`src/rtl/cs_pkg.sv`:
```
// Shared types and width helpers for the computational-system window filter.
// Imported by the filter top level and its reduction tree.
package cs_pkg;

    typedef enum logic [1:0] {
        CS_APPR = 2'd0,
        CS_MEAN = 2'd1,
        CS_MAX  = 2'd2,
        CS_MIN  = 2'd3
    } cs_mode_e;

    typedef enum logic [1:0] {
        RED_MAX_BELOW = 2'd0,
        RED_MAX       = 2'd1,
        RED_MIN       = 2'd2
    } cs_red_sel_e;

    localparam int unsigned CS_DATA_W = 8;
    localparam int unsigned CS_DEPTH  = 9;

    function automatic int unsigned cs_sum_w(input int unsigned dw, input int unsigned depth);
        return dw + $clog2(depth);
    endfunction

    function automatic int unsigned cs_cnt_w(input int unsigned depth);
        return $clog2(depth + 1);
    endfunction

    function automatic int unsigned cs_floor_log2(input int unsigned v);
        int unsigned r;
        r = 0;
        for (int i = 0; i < 32; i++) begin
            if ((v >> i) != 0) r = i;
        end
        return r;
    endfunction

    localparam int unsigned CS_SUM_W = cs_sum_w(CS_DATA_W, CS_DEPTH);
    localparam int unsigned CS_CNT_W = cs_cnt_w(CS_DEPTH);

endpackage

```
`src/rtl/cs_reduce_tree.sv`:
```
// Balanced pairwise reduction over N values: max, min, or max of values <= threshold.
// A node carries a valid bit so filtered-out leaves and padding never win; empty result is 0.
module cs_reduce_tree
    import cs_pkg::*;
#(
    parameter int unsigned DATA_W = 8,
    parameter int unsigned N      = 9
) (
    input  logic [N-1:0][DATA_W-1:0] vals,
    input  logic [DATA_W-1:0]        thresh,
    input  cs_red_sel_e              sel,
    output logic [DATA_W-1:0]        result
);

    localparam int unsigned LV = $clog2(N);
    localparam int unsigned P  = 1 << LV;

    for (genvar l = 0; l <= LV; l++) begin : g_lvl
        localparam int unsigned W = P >> l;
        logic [DATA_W-1:0] val [W];
        logic              vld [W];

        if (l == 0) begin : g_leaf
            for (genvar i = 0; i < W; i++) begin : g_node
                if (i < N) begin : g_real
                    assign val[i] = vals[i];
                    assign vld[i] = (sel != RED_MAX_BELOW) || (vals[i] <= thresh);
                end else begin : g_pad
                    assign val[i] = '0;
                    assign vld[i] = 1'b0;
                end
            end
        end else begin : g_inner
            for (genvar i = 0; i < W; i++) begin : g_node
                logic [DATA_W-1:0] a, b;
                logic              av, bv, pick_a;
                assign a  = g_lvl[l-1].val[2*i];
                assign b  = g_lvl[l-1].val[2*i+1];
                assign av = g_lvl[l-1].vld[2*i];
                assign bv = g_lvl[l-1].vld[2*i+1];
                assign pick_a = !bv || (av && ((sel == RED_MIN) ? (a <= b) : (a >= b)));
                assign val[i] = pick_a ? a : b;
                assign vld[i] = av | bv;
            end
        end
    end

    assign result = g_lvl[LV].vld[0] ? g_lvl[LV].val[0] : '0;

endmodule

```
`src/rtl/cs_window_filter.sv`:
```
// Sliding-window filter: DEPTH-sample window with running sum, producing one registered
// APPR / MEAN / MAX / MIN result per accepted sample once the window is full.
module cs_window_filter
    import cs_pkg::*;
#(
    parameter int unsigned DATA_W = 8,
    parameter int unsigned DEPTH  = 9
) (
    input  logic              clk,
    input  logic              reset,
    input  logic              in_valid,
    input  logic [DATA_W-1:0] x,
    input  logic [1:0]        mode,
    input  logic              flush,
    output logic [DATA_W+1:0] y,
    output logic              y_valid,
    output logic              full
);

    localparam int unsigned SUM_W  = cs_sum_w(DATA_W, DEPTH);
    localparam int unsigned CNT_W  = cs_cnt_w(DEPTH);
    localparam int unsigned SHIFT  = cs_floor_log2(DEPTH);
    localparam int unsigned APPR_W = SUM_W + 1;
    localparam int unsigned YW     = DATA_W + 2;

    logic [DATA_W-1:0] w_q [DEPTH];
    logic [DATA_W-1:0] w_d [DEPTH];
    logic [SUM_W-1:0]  sum_q, sum_d;
    logic [CNT_W-1:0]  cnt_q, cnt_d;
    cs_mode_e          mode_q, mode_d;
    logic              pend_q, pend_d;
    logic [YW-1:0]     y_q;
    logic              y_valid_q;

    logic [DEPTH-1:0][DATA_W-1:0] tree_vals;
    logic [DATA_W-1:0]            avg;
    logic [DATA_W-1:0]            red_val;
    cs_red_sel_e                  red_sel;
    logic [APPR_W-1:0]            appr_sum;
    logic [YW-1:0]                res;

    // Window, sum and count next state; flush wins over the shift.
    always_comb begin
        w_d    = w_q;
        sum_d  = sum_q;
        cnt_d  = cnt_q;
        mode_d = mode_q;
        pend_d = 1'b0;
        if (flush) begin
            for (int i = 0; i < DEPTH; i++) w_d[i] = '0;
            sum_d = '0;
            cnt_d = '0;
            if (in_valid) begin
                w_d[0] = x;
                sum_d  = SUM_W'(x);
                cnt_d  = CNT_W'(1);
            end
        end else if (in_valid) begin
            for (int i = DEPTH - 1; i > 0; i--) w_d[i] = w_q[i-1];
            w_d[0] = x;
            sum_d  = sum_q - SUM_W'(w_q[DEPTH-1]) + SUM_W'(x);
            if (cnt_q != CNT_W'(DEPTH)) cnt_d = cnt_q + CNT_W'(1);
        end
        if (in_valid) begin
            mode_d = cs_mode_e'(mode);
            pend_d = (cnt_d == CNT_W'(DEPTH));
        end
    end

    always_comb begin
        for (int i = 0; i < DEPTH; i++) tree_vals[i] = w_q[i];
    end

    assign avg = DATA_W'(sum_q / SUM_W'(DEPTH));

    always_comb begin
        red_sel = RED_MAX_BELOW;
        unique case (mode_q)
            CS_MAX:  red_sel = RED_MAX;
            CS_MIN:  red_sel = RED_MIN;
            default: red_sel = RED_MAX_BELOW;
        endcase
    end

    cs_reduce_tree #(
        .DATA_W (DATA_W),
        .N      (DEPTH)
    ) u_reduce (
        .vals   (tree_vals),
        .thresh (avg),
        .sel    (red_sel),
        .result (red_val)
    );

    // Wide enough for DEPTH*max + sum, so the sum never wraps before the shift.
    assign appr_sum = APPR_W'(DEPTH) * APPR_W'(red_val) + APPR_W'(sum_q);

    always_comb begin
        res = '0;
        unique case (mode_q)
            CS_APPR: res = YW'(appr_sum >> SHIFT);
            CS_MEAN: res = YW'(avg);
            CS_MAX:  res = YW'(red_val);
            CS_MIN:  res = YW'(red_val);
            default: res = '0;
        endcase
    end

    always_ff @(posedge clk) begin
        if (reset) begin
            for (int i = 0; i < DEPTH; i++) w_q[i] <= '0;
            sum_q     <= '0;
            cnt_q     <= '0;
            mode_q    <= CS_APPR;
            pend_q    <= 1'b0;
            y_q       <= '0;
            y_valid_q <= 1'b0;
        end else begin
            w_q       <= w_d;
            sum_q     <= sum_d;
            cnt_q     <= cnt_d;
            mode_q    <= mode_d;
            pend_q    <= pend_d;
            y_valid_q <= pend_q;
            if (pend_q) y_q <= res;
        end
    end

    assign y       = y_q;
    assign y_valid = y_valid_q;
    assign full    = (cnt_q == CNT_W'(DEPTH));

endmodule
```
`config.mk`:
```
export PLATFORM = ihp-sg13g2
export DESIGN_NAME = cs_window_filter
export DESIGN_NICKNAME = d
export VERILOG_FILES = /design/src/rtl/cs_pkg.sv /design/src/rtl/cs_reduce_tree.sv /design/src/rtl/cs_window_filter.sv
export SDC_FILE = /design/constraint.sdc
export NUM_CORES = 1
export LEC_CHECK = 0
export CAP_MARGIN = 20
export CORE_MARGIN = 25
export CORE_UTILIZATION = 55
export CTS_BUF_LIST = sg13g2_buf_4 sg13g2_buf_8
export DETAILED_ROUTE_END_ITERATION = 10
export DONT_BUFFER_PORTS = 1
export PLACE_DENSITY = 0.71
export SYNTH_ARGS = -nofsm -noshare
export SYNTH_HDL_FRONTEND = slang
export SYNTH_SLANG_ARGS = --single-unit
```
`constraint.sdc`:
```
create_clock -name clk -period 9.1 [get_ports clk]
set_input_delay 0.91 -clock clk [delete_from_list [all_inputs] [get_ports clk]]
set_output_delay 0.91 -clock clk [all_outputs]
set_load 0.02 [all_outputs]
```
Yosys cells after proc, flatten, opt, wreduce, memory -nomap -nowiden
Index checks and enable logic that the tools add are counted.
{"block": "op_classes", "add_sub_neg": 4, "n_mul": 1, "div": 1, "order_cmp": 25, "n_eq_ne": 7, "mux": 29, "bitwise_logic": 9, "n_reduce_logical": 39}
{"cell": "72-bit 2-to-1 mux", "count": 2}
{"cell": "8-bit <= comparator", "count": 17}
{"cell": "8-bit 2-to-1 mux", "count": 11}
{"cell": "8-bit greater-or-equal comparator", "count": 8}
{"cell": "10-bit one-hot mux with 3 select lines", "count": 1}
{"cell": "12-bit 2-to-1 mux", "count": 2}
{"cell": "1-bit logical OR", "count": 17}
{"cell": "12-bit by 12-bit adder with 13-bit output", "count": 1}
{"cell": "12-bit by 8-bit adder with 12-bit output", "count": 1}
{"cell": "12-bit by 4-bit divider with 12-bit output, second input constant", "count": 1}
{"cell": "4-bit by 8-bit multiplier with 12-bit output, first input constant", "count": 1}
{"cell": "4-bit 2-to-1 mux", "count": 3}
{"cell": "12-bit by 8-bit subtractor with 12-bit output", "count": 1}
{"cell": "1-bit 2-to-1 mux", "count": 9}
{"cell": "4-bit equality test, second input constant", "count": 2}
{"cell": "1-bit logical AND", "count": 8}
{"cell": "1-bit logical NOT", "count": 8}
{"cell": "1-bit bitwise OR", "count": 8}
{"cell": "2-bit equality test, second input constant", "count": 3}
{"cell": "2-bit OR reduction", "count": 3}
{"cell": "4-bit by 1-bit adder with 4-bit output, second input constant", "count": 1}
{"cell": "4-bit inequality test, second input constant", "count": 1}
{"cell": "2-bit one-hot mux with 2 select lines", "count": 1}
{"cell": "2-bit nonzero test", "count": 2}
{"cell": "other kinds (3)", "count": 3}
{"block": "word_totals", "reg_bits": 102, "input_bits": 14, "out_inout_bits": 12, "word_cells": 130}

Longest topological paths before layout
Gate-level depths: netlist of the first run.
{"block": "depth", "word_depth": 26, "ltp_mapped": 65, "mapped_depth_nobuf": 40}

Cells and area by module
Synthesis of the first run repeated with hierarchy kept, for this count alone.
{"block": "unflattened", "cells_unflattened": 1792, "hier_area_um2": 21778.6}
{"module": "cs_window_filter", "instances": 1, "cells_per_inst": 976, "area_per_inst_um2": 13224.6, "seq_area_each_um2": 4996.9}
{"module": "cs_reduce_tree", "instances": 1, "cells_per_inst": 816, "area_per_inst_um2": 8554.0, "seq_area_each_um2": 0.0}

Worst setup path before layout of the first run
Ideal clock, no wire load.
{"block": "synth_timing", "kind": "register to register", "from": "reg sum_q[7]", "to": "reg y_q[7] (netlist: y[7])", "setup_ps": 138, "t_arrival_ps": 7001, "required_ps": 8962, "slack_ps": 1961, "stages_incl_launch_ff": 63, "path_buffers": 22, "synth_period_minus_slack_ps": 7139, "cell_sequence": "dfrbpq_1 -> buf_8 -> xnor2_1 -> and3_2 -> nor4_2 -> nand3_1 -> buf_4 -> a221oi_1 -> buf_2 -> and3_2 -> a221oi_1 -> buf_4 -> nor2_1 -> buf_4 -> a21o_1 -> buf_4 -> nand4_1 -> buf_2 -> [... 27 more ...] -> a221oi_1 -> nor4_2 -> or3_1 -> a22oi_1 -> buf_4 -> buf_16 -> mux2_1 -> a21o_1 -> buf_2 -> a221oi_1 -> o21ai_1 -> buf_2 -> a221oi_1 -> buf_2 -> nor3_2 -> a21oi_2 -> mux2_1 -> a221oi_1"}
{"block": "synth_between", "elab_chain_cells": 25, "elab_cells_between_ends": 75, "classes_between": "1 x add/sub; 1 x mul; 1 x div; 17 x order compare; 14 x mux; 8 x bitwise; 33 x reduce/logical"}
{"element": "start, declared", "line": "cs_window_filter.sv:28", "text": "logic [SUM_W-1:0] sum_q, sum_d;"}
{"element": "start signal, assigned", "line": "cs_window_filter.sv:120", "text": "sum_q <= sum_d;"}
{"element": "12-bit by 4-bit divider with 12-bit output", "line": "cs_window_filter.sv:74", "text": "assign avg = DATA_W'(sum_q / SUM_W'(DEPTH));"}
{"element": "8-bit <= comparator", "line": "cs_reduce_tree.sv:27", "text": "assign vld[i] = (sel != RED_MAX_BELOW) || (vals[i] <= thresh);"}
{"element": "1-bit logical OR", "line": "cs_reduce_tree.sv:27"}
{"element": "1-bit logical NOT / 1-bit logical AND (equally long branches)", "line": "cs_reduce_tree.sv:41", "text": "assign pick_a = !bv || (av && ((sel == RED_MIN) ? (a <= b) : (a >= b)));"}
{"element": "1-bit logical OR", "line": "cs_reduce_tree.sv:41"}
{"element": "8-bit 2-to-1 mux", "line": "cs_reduce_tree.sv:42", "text": "assign val[i] = pick_a ? a : b;"}
{"element": "8-bit greater-or-equal comparator / 8-bit <= comparator (equally long branches)", "line": "cs_reduce_tree.sv:41"}
{"element": "1-bit 2-to-1 mux", "line": "cs_reduce_tree.sv:41"}
{"element": "[... 9 more ...]"}
{"element": "1-bit 2-to-1 mux", "line": "cs_reduce_tree.sv:41"}
{"element": "1-bit logical AND", "line": "cs_reduce_tree.sv:41"}
{"element": "1-bit logical OR", "line": "cs_reduce_tree.sv:41"}
{"element": "8-bit 2-to-1 mux", "line": "cs_reduce_tree.sv:42"}
{"element": "8-bit 2-to-1 mux", "line": "cs_reduce_tree.sv:48", "text": "assign result = g_lvl[LV].vld[0] ? g_lvl[LV].val[0] : '0;"}
{"element": "4-bit by 8-bit multiplier with 12-bit output", "line": "cs_window_filter.sv:96", "text": "assign appr_sum = APPR_W'(DEPTH) * APPR_W'(red_val) + APPR_W'(sum_q);"}
{"element": "12-bit by 12-bit adder with 13-bit output", "line": "cs_window_filter.sv:96"}
{"element": "10-bit one-hot mux with 3 select lines *", "line": "cs_window_filter.sv:100", "text": "unique case (mode_q)"}
{"element": "end signal, assigned", "line": "cs_window_filter.sv:125", "text": "if (pend_q) y_q <= res;"}
{"element": "end, declared", "line": "cs_window_filter.sv:32", "text": "logic [YW-1:0] y_q;"}
Mark *: on every way between the ends. The rest lies on a longest branch, timed or not.
A chain may end at the register's enable or synchronous reset.

Final worst setup path of the first run
{"block": "layout_timing", "from": "reg sum_q[10]", "to": "reg y_q[7] (netlist: y[7])"}
The elaborated chain is that of the path after synthesis.

==> results of run 1 <==
-- layer usage --
metal	vias to the layer above	part of all wire (%)	global-route usage (%)
Metal1	6666	-	-
Metal2	6398	46	27.7
Metal3	853	43	17.2
Metal4	23	11	1.06
Metal5	-	0.46	0.0788
-- Yosys cell counts (all sizes together) (9+ instances only) --
master	count
buf	281
nand2	279
a21oi	197
o21ai	175
nor2	126
xnor2	113
dfrbpq	102
inv	91
mux2	80
nor3	53
a221oi	52
nand3	52
a21o	49
nand2b	46
a22oi	42
nor2b	42
and2	29
nand4	29
nor4	27
or2	26
xor2	25
or3	21
and3	19
and4	9
-- kinds of logic after synthesis --
| kind of cell | after synthesis |
|---|---|
| muxes | 82 |
| and+or+nand+nor | 773 |
| buffers and inverters | 372 |
| xor gates and xnor gates | 138 |
| AOI/OAI and AO/OA | 515 |
| DFF | 102 |
| other | 1 |
-- final timing paths --
kind | from | end | slack (ps) | cells past startpoint
max | sum_q[10]$_SDFFE_PP0P_ | y[7]$_SDFFE_PP0P_ | 310 | 52
min | pend_q$_SDFF_PP0_ | y[1]$_SDFFE_PP0P_ | 300 | 1
max reg2reg | sum_q[10]$_SDFFE_PP0P_ | y[7]$_SDFFE_PP0P_ | 310 | 52
min reg2reg | pend_q$_SDFF_PP0_ | y[1]$_SDFFE_PP0P_ | 300 | 1
-- metrics by stage --
| step | setup slack, ps | hold WS [ps] | power (µW) |
|---|---|---|---|
| CTS | 71.0 | 309 | 1430 |
| floorplan | 1960 | 321 | 1100 |
| global placement | 577 | 298 | 1150 |
| detailed placement | 122 | 299 | 1150 |
| global route | -98.2 | 324 | 1530 |
| finish | 314 | 302 | 1470 |
-- power by group --
group	total [µW]	switching, µW	internal (µW)
Sequential	622	7.91	614
Clock	275	134	140
Combinational	571	358	213
Total	1470	500	966
-- what timing repair did --
action	CTS	global route
hold buffers	0	0
setup buffers	0	36
setup endpoints to repair	0	9
resized for setup	0	8
-- flip-flops by register name (all words and copies together), names as in the netlist --
| signal | cells |
|---|---|
| sum_q | 12 |
| pend_q | 1 |
| y_valid | 1 |
| tree_vals | 72 |
| cnt_q | 4 |
| mode_q | 2 |
| y | 10 |
-- critical path: cells and delay by family, from the launching register on --
kind / cells / cell delay (ps)
buffers and inverters: 12 / 1920
AO/OA/AOI/OAI: 18 / 2850
flip-flops: 1 / 240
XOR/XNOR: 2 / 310
AND/OR/NAND/NOR: 16 / 2470
multiplexers: 4 / 830
-- layout make-up --
| cell class | count | area [µm²] |
|---|---|---|
| inverter | 91 | 495 |
| tie | 102 | 740 |
| clock inverter | 10 | 54.4 |
| multi-input combinational | 1508 | 15500 |
| fill | 2521 | 18800 |
| clock buffer | 17 | 401 |
| sequential | 102 | 5000 |
| timing repair buffer | 153 | 1130 |
==> impl_results.md, run 1 <==
* Initial antenna violation count at 0
* First-pass GRT wire length at 86700 µm
* Post-synthesis instance total at 1983
* Max incr delay on CP at 300 ps
* Die X at 257 µm
* CTS tree: built
* Post-DP HPWL at 44500 µm
* Core area at 0.0421 mm²
* Synth-to-Final Area Change at -1.05%
* Layout Utilization at 55.5%
* Dpl cells at 1920
* Post-synthesis register bit count at 102
* Worst-Skew Late Latency at 250 ps
* Failing checks: max-fanout violations
* ANT cells at 0
* WL Metal2 at 26200 µm
* Fmax achieved at 114 MHz
* Vias in the first global route at 12800
* Max-fanout violation count at 1
* DRT iter0 DRCs at 1224
* Row count at 54
* TritonRoute pass-1 iters at 5
* YS warnings at 1
* I/O pin total at 26
* Compound-Gate Fraction of Synth Area at 22.3%
* Ys flop type: dfrbpq_1
* CTS H-tree depth at 4
* # setup viols final at 0
* Critical-path top delay cell: a221oi_1
* PwrDens at 62.8 mW/mm²
* Post-DP Area at 0.0226 mm²
* Drt drc at 0
* WL final at 57200 µm
* Vias at 13900
* Clock Skews at 9.32 ps
* Remaining Overflow, GRT at 0
* Fin. Hold Viols at 0
* Final Non-Filler Cells at 1983
* Synth top area share at 21.2%
* Pleak at 1.24 µW
* GPL Wtd Cong at 0.563
* Proportion of synthesized area in mux cells at 6.50%
* Sequential share of the synthesized area at 21.2%
* WL Metal4 at 6280 µm
* Fin nets at 1989
* Inserted Clock Buffers at 17
* Vias/cell at 7.03
* Die Area at 0.0662 mm²
* Slew headroom at 79.5%
* Outcome: finished with violations
* CTS sink cnt at 102
* Simple-gate share of the synthesized area at 28.5%
* Root buffer cell: buf_8
* Peak supply drop at 1320 µV
* Mapped Area at 0.0236 mm²
* Commonest cells after routing, fill and taps aside: 278 x nand2_1, 188 x a21oi_1, 175 x o21ai_1
* WP data required at 9210 ps
* Actual slew at the worst max-slew pin at 514 ps
* Worst EP arrival at 8900 ps
* Tap cell count at 0
* Clock Path Buffers at 2
* Final non-filler cell area at 0.0234 mm²
* Critical path endpoint category: flip-flop
* Share of cells above drive strength 1 at 3.33%
* Routed Antenna Nets at 0
* Die H at 257 µm
* Synth area leaders: dfrbpq_1 21%, nand2_1 8.5%, a21oi_1 7.2%
* Commonest non-fill, non-tap cell in the layout: nand2_1
* Metal3 wire len at 24400 µm
* Total Neg Setup Slack at 0 ps
* Crit Path Class: flip-flop to flip-flop
* Worst Setup Start Kind: flip-flop
* IO Port Bufs at 0
* Final Slew Violations at 0
* Crit-path most repeated cell: buf_1
* Synth Area per Inst at 11.9 µm²
* Synth unique cells at 41
* Tot GR Track Use at 11.2%
* Starting density of the core at 56.1%
* HP Class: flip-flop to flip-flop
* Xor/xnor share of the synthesized area at 8.48%
* Largest family of logic cells by synthesized area: simple AND/OR/NAND/NOR gates
* Synth area leader: dfrbpq_1
* Largest net degree at the start of global routing at 98
* Fin crit period at 8790 ps
* Wire per inst at 28.9 µm
* Final Cycle Share at 96.6%
* CP max FO at 8
* MaxCap Viol Count at 0
* Reg clk slew, reported paths at 40 ps
No activity file was read; power rests on OpenSTA's default activity.
==> run 2, diff against run 1 <==
Settings changed: GPL_TIMING_DRIVEN set to 0.
==> impl_results.md, run 2 (synthesis results as in run 1) <==
* Root buffer cell: buf_8
* Fin nets at 2234 (+12%)
* Initial antenna violation count at 0 (unchanged)
* Actual slew at the worst max-slew pin at 371 ps (-143 ps)
* Max incr delay on CP at 230 ps (-70 ps)
* Vias at 14900 (+6.9%)
* Post-place setup slack at -432 ps (-554 ps)
* CTS H-tree depth at 4 (unchanged)
* Final Cycle Share at 95.6% (-0.91 points)
* Post-DP HPWL at 52400 µm (+18%)
* Core area at 0.0421 mm² (unchanged)
* Wire per inst at 29.5 µm (+2.1%)
* Routed Antenna Nets at 0 (unchanged)
* Vias/cell at 6.69 (-4.8%)
* HP Class: flip-flop to flip-flop
* Worst EP arrival at 8800 ps (-100 ps)
* DRT iter0 DRCs at 1393 (+14%)
* MaxCap Viol Count at 0 (unchanged)
* Crit Path Class: flip-flop to flip-flop
* Clock Skews at 8.44 ps (-0.877 ps)
* Clock Path Buffers at 2 (unchanged)
* Remaining Overflow, GRT at 0 (unchanged)
* GPL Wtd Cong at 0.566 (+0.57%)
* WP data required at 9190 ps (-20 ps)
* Inserted Clock Buffers at 17 (unchanged)
* Tap cell count at 0 (unchanged)
* Fin crit period at 8700 ps (-83.1 ps)
* CTS tree: built
* IO Port Bufs at 0 (unchanged)
* Outcome: finished with violations
* Share of cells above drive strength 1 at 8.08% (+4.8 points)
* Metal3 wire len at 27500 µm (+13%)
* CTS sink cnt at 102 (unchanged)
* Peak supply drop at 3580 µV (+170%)
* Row count at 54 (unchanged)
* Final non-filler cell area at 0.0259 mm² (+11%)
* Post-DP Area at 0.0251 mm² (+11%)
* Critical path endpoint category: flip-flop
* PwrDens at 62.3 mW/mm² (-0.86%)
* I/O pin total at 26 (unchanged)
* Pleak at 1.12 µW (-9.9%)
* WL Metal4 at 8170 µm (+30%)
* Worst setup margin at 397 ps (+83.1 ps)
* Slew headroom at 85.2% (+5.7 points)
* Worst Setup Start Kind: flip-flop
* Reg clk slew, reported paths at 40 ps (about the same)
* Layout Utilization at 61.4% (+5.9 points)
* Max FFs per register at 72 (unchanged)
* Max-fanout violation count at 1 (unchanged)
* Drt drc at 0 (unchanged)
* Commonest cells after routing, fill and taps aside: 283 x buf_1, 278 x nand2_1, 187 x a21oi_1
* Synth-to-Final Area Change at 9.49%
* Die X at 257 µm (unchanged)
* Critical-path top delay cell: a221oi_1
* Vias in the first global route at 13800 (+7.5%)
* Die H at 257 µm (unchanged)
* Die Area at 0.0662 mm² (unchanged)
* TritonRoute pass-1 iters at 7 (+2)
* RSZ-0062 raised after global routing: no
* ANT cells at 0 (unchanged)
* Hold Buf Count CTS at 0 (unchanged)
* First-pass GRT wire length at 96900 µm (+12%)
* WL Metal2 at 29600 µm (+13%)
* Tot GR Track Use at 12.9% (+1.7 points)
* # setup viols final at 0 (unchanged)
* Filler cell count at 2436 (-3.4%)
* Worst-Skew Late Latency at 250 ps (about the same)
* Fin. Hold Viols at 0 (unchanged)
* Failing checks: max-fanout violations
* Fmax achieved at 115 MHz (+0.95%)
* R2r setup slk at 400 ps (+80 ps)
* Commonest non-fill, non-tap cell in the layout: buf_1
* Largest net degree at the start of global routing at 17 (-83%)
* Starting density of the core at 56.1% (unchanged)
* CP max FO at 8 (unchanged)
* Final Slew Violations at 0 (unchanged)
* WL final at 65600 µm (+15%)
* Total Power at 1610 µW (+9.7%)
[run 2: cell types whose count changed in the layout (fill, tap and decap cells not counted), moves of 3 or more]
cell and change:
buf_1 +141, buf_8 +17, nor3_2 +5, inv_2 +4
buf_2 +52, mux2_1 -3, buf_4 +34, inv_1 -4
mux2_2 +3, nor3_1 -5
[run 2: critical path: cells and delay by family (launching register included)]
kind                   cells  cell delay (ps)
AND/OR/NAND/NOR           12             1460
XOR/XNOR                   1               90
multiplexers               4              770
flip-flops                 1              180
AO/OA/AOI/OAI             22             2990
buffers and inverters     27             3010
[run 2: through the flow]
stage          setup TNS, ps  hold WS (ps)  instances
3_3_place_gp               0           350       2084
6_report                   0           365       2228
4_1_cts                    0           377       2209
3_5_place_dp           -1400           366       2182
5_1_grt                    0           395       2228
2_1_floorplan              0           321       2084
[run 2: per-layer routing]
layer | global-route usage (%) | up-vias | part of all wire [%]
Metal5 | 0.137 | - | 0.52
Metal4 | 2.59 | 30 | 12
Metal3 | 19.4 | 875 | 42
Metal2 | 30.9 | 6848 | 45
Metal1 | - | 7153 | -
[run 2: timing repair]
action                                  CTS  global route
endpoints found under the setup margin    7             9
pin swaps                                 1            18
setup buffers                             1            20
gates resized for setup                   8            49
[run 2: layout make-up]
| cell class | instances | area, µm² | share of cell area [%] |
|---|---|---|---|
| flip-flops and latches | 102 | 5000 | 19.3 |
| tie cells | 102 | 740 | 2.86 |
| clock inverters | 10 | 54.4 | 0.211 |
| plain buffers | 279 | 2590 | 10.0 |
| repair buffers | 119 | 974 | 3.77 |
| clock buffers | 17 | 401 | 1.55 |
| multi-input cells | 1508 | 15600 | 60.3 |
| inverters | 91 | 503 | 1.94 |
[run 2: final timing paths]
path | start | end | cells past startpoint
hold reg to reg | y[9]$_SDFFE_PP0P_ | y[9]$_SDFFE_PP0P_ | 2
setup reg to reg | sum_q[11]$_SDFFE_PP0P_ | y[7]$_SDFFE_PP0P_ | 66
hold / removal | y[9]$_SDFFE_PP0P_ | y[9]$_SDFFE_PP0P_ | 2
setup / recovery | sum_q[11]$_SDFFE_PP0P_ | y[7]$_SDFFE_PP0P_ | 66
[run 2: report_power, final]
group	switching [µW]	internal, µW
combinational	428	291
sequential	1.14	614
clock	134	140
==> run 3, diff against run 2 <==
Settings changed: CORE_MARGIN 25 to unset, MAX_ROUTING_LAYER set to Metal4, SYNTH_HIERARCHICAL set to 1.
==> impl_results.md, run 3 <==
* Vias/cell at 6.64 (-0.79%)
* PwrDens at 67.7 mW/mm² (+8.8%)
* Worst EP arrival at 9150 ps (+350 ps)
* Crit path buffers/inverters at 23 (-15%)
* Final Slew Violations at 0 (unchanged)
* Crit Path Class: flip-flop to flip-flop
* GPL Wtd Cong at 0.619 (+9.4%)
* Synth top area share at 22.9% (+1.8 points)
* Synth area leaders: dfrbpq_1 23%, nand2_1 8.6%, a21oi_1 6.8%
* Max FFs per register at 72 (unchanged)
* Crit Reg-Reg Startpoint: sum_q[11]$_SDFFE_PP0P_
* YS warnings at 4 (+3)
* Synth-to-Final Area Change at 13.5%
* I/O pin total at 26 (unchanged)
* Starting density of the core at 55.8% (-0.30 points)
* Sequential share of the synthesized area at 22.9% (+1.8 points)
* Reg clk slew, reported paths at 40 ps (about the same)
* Worst Reg-to-Reg Cells at 70 (+6.1%)
* Tap cell count at 0 (unchanged)
* CP top delay family: simple AND/OR/NAND/NOR gates
* Row count at 52 (-3.7%)
* Core area at 0.0391 mm² (-7.3%)
* Final Cycle Share at 99.2% (+3.6 points)
* Synth unique cells at 44 (+7.3%)
* Fin. Hold Viols at 0 (unchanged)
* Remaining Overflow, GRT at 0 (unchanged)
* RR Endpoint: y[8]$_SDFFE_PP0P_
* Fmax achieved at 111 MHz (-3.6%)
* Clock Path Buffers at 2 (unchanged)
* First-pass GRT wire length at 87900 µm (-9.3%)
* Post-synthesis instance total at 1792 (-9.6%)
* Post-synthesis register bit count at 102 (unchanged)
* HP Class: flip-flop to flip-flop
* Worst Hold End: tree_vals[25]$_SDFFE_PP0P_
* Worst setup margin at 68.4 ps (-329 ps)
* WL final at 58900 µm (-10%)
* Most numerous cell in the Yosys netlist: nand2_1
* Layout Utilization at 63.3% (+1.9 points)
* Drt drc at 0 (unchanged)
* Slew headroom at 77.9% (-7.3 points)
* CP max FO at 8 (unchanged)
* Commonest non-fill, non-tap cell in the layout: nand2_1
* # setup viols final at 0 (unchanged)
* Clock Skews at 8.40 ps (-0.0469 ps)
* Die Area at 0.0548 mm² (-17%)
* Share of cells above drive strength 1 at 9.31% (+1.2 points)
* WP data required at 9220 ps (+30 ps)
* Vias at 13900 (-6.7%)
* Hold Buf Count CTS at 0 (unchanged)
* ANT cells at 0 (unchanged)
* Critical path endpoint category: flip-flop
* Pleak at 0.998 µW (-11%)
* Post-place setup slack at -1110 ps (-681 ps)
* Root buffer cell: buf_8
* Fin Hold WS at 311 ps (-54.1 ps)
* Mapped Area at 0.0218 mm² (-7.8%)
* CTS H-tree depth at 4 (unchanged)
* Final Non-Filler Cells at 2095 (-6.0%)
* Fin crit period at 9030 ps (+329 ps)
* Vias in the first global route at 13200 (-4.5%)
* Synth Area per Inst at 12.2 µm² (+2.1%)
* Critical-path top delay cell: a221oi_1
* Peak supply drop at 1450 µV (-60%)
* HP Start: tree_vals[17]$_SDFFE_PP0P_
* Fin nets at 2101 (-6.0%)
* Synth top cells by count: 258 x nand2_1, 163 x a21oi_1, 144 x nor2_1, 135 x o21ai_1, 102 x dfrbpq_1
* Total Power at 1670 µW (+4.0%)
* Wire per inst at 28.1 µm (-4.5%)
* CTS tree: built
* Worst-Skew Late Latency at 240 ps (about the same)
* Failing checks: max-fanout violations
* Outcome: finished with violations
* Actual slew at the worst max-slew pin at 553 ps (+183 ps)
* Die X at 234 µm (-9.0%)
* TritonRoute pass-1 iters at 5 (-2)
* Routed Antenna Nets at 0 (unchanged)
* CTS sink cnt at 102 (unchanged)
* Commonest cells after routing, fill and taps aside: 254 x nand2_1, 238 x buf_1, 155 x a21oi_1
* Ys flop type: dfrbpq_1
* RSZ-0062 raised after global routing: yes
* Dpl cells at 1968 (-9.8%)
* Tot GR Track Use at 19.0% (+6.1 points)
* Synth area leader: dfrbpq_1
* Die H at 234 µm (-9.0%)
* Initial antenna violation count at 0 (unchanged)
* Worst Setup Start Kind: flip-flop
* Inserted Clock Buffers at 17 (unchanged)
* IO Port Bufs at 0 (unchanged)
* Max incr delay on CP at 240 ps (about the same)
* Post-DP HPWL at 45600 µm (-13%)
* Max-fanout violation count at 1 (unchanged)
* DRT iter0 DRCs at 1103 (-21%)
* MaxCap Viol Count at 0 (unchanged)
* Cells on Worst Hold Path at 2 (unchanged)
* Largest net degree at the start of global routing at 17 (unchanged)
* R2r setup slk at 70 ps (-330 ps)
run 3: area by class of cell:
cell class | count | area, µm²
Tie cell | 102 | 740
Buffer | 145 | 1460
Sequential cell | 102 | 5000
Inverter | 88 | 517
Timing Repair Buffer | 189 | 1680
Clock inverter | 10 | 54.4
Clock buffer | 17 | 401
Fill cell | 2193 | 14300
Multi-Input combinational cell | 1442 | 14900
run 3: worst reg2reg max path: cells and delay by family (launching register included):
family	cells	stage delay [ps]
simple gates	22	2820
compound gates	17	2400
mux	3	560
buf+inv	23	2260
flops	1	170
xor+xnor	5	650
run 3: repair_timing:
action,4_1_cts,5_1_grt
gates resized for setup,40,71
setup buffers,39,76
pin swaps,37,88
setup endpoints to repair,10,10
run 3: worst max path at each step:
stage | startpoint | end | slack [ps] | cells past startpoint
after global routing | sum_q[7]$_SDFFE_PP0P_ | y[8]$_SDFFE_PP0P_ | -500 | 67
after CTS | sum_q[8]$_SDFFE_PP0P_ | y[7]$_SDFFE_PP0P_ | 10 | 72
after global placement | sum_q[7]$_SDFFE_PP0P_ | y[7]$_SDFFE_PP0P_ | -190 | 63
after floorplan | sum_q[7]$_SDFFE_PP0P_ | y[8]$_SDFFE_PP0P_ | 1040 | 64
final | sum_q[11]$_SDFFE_PP0P_ | y[8]$_SDFFE_PP0P_ | 70 | 70
after detailed placement | sum_q[8]$_SDFFE_PP0P_ | y[8]$_SDFFE_PP0P_ | -1110 | 68
run 3: logic make-up (layout without fill, tap and decap cells):
group                  after synthesis  in the layout  share of synthesized area, %
AO/OA/AOI/OAI                      450            450                          21.6
multiplexers                        75             75                          6.26
AND/OR/NAND/NOR                    811            811                          32.4
flip-flops                         102            102                          22.9
XOR/XNOR                           106            106                          7.06
buffers and inverters              247            449                          9.70
other                                1            102                        0.0333
run 3: through the flow:
stage / setup TNS, ps / instance area [µm²]
floorplan: 0 / 22500
global placement: -662 / 22500
detailed placement: -6800 / 23100
CTS: 0 / 23900
global route: -2530 / 24700
finish: 0 / 24700
run 3: routing by layer:
metal	share of wire, %	routed length (µm)	track usage (%)	vias to the layer above
Metal4	8.8	5190	1.68	0
Metal3	46	27400	23.5	750
Metal2	45	26400	30.7	6374
Metal5	0	0	-	-
Metal1	-	-	-	6782
run 3: where the power goes:
| part | internal [µW] | switching, µW | total [µW] |
|---|---|---|---|
| logic | 358 | 431 | 789 |
| registers | 615 | 4.43 | 619 |
| clock network | 140 | 126 | 266 |
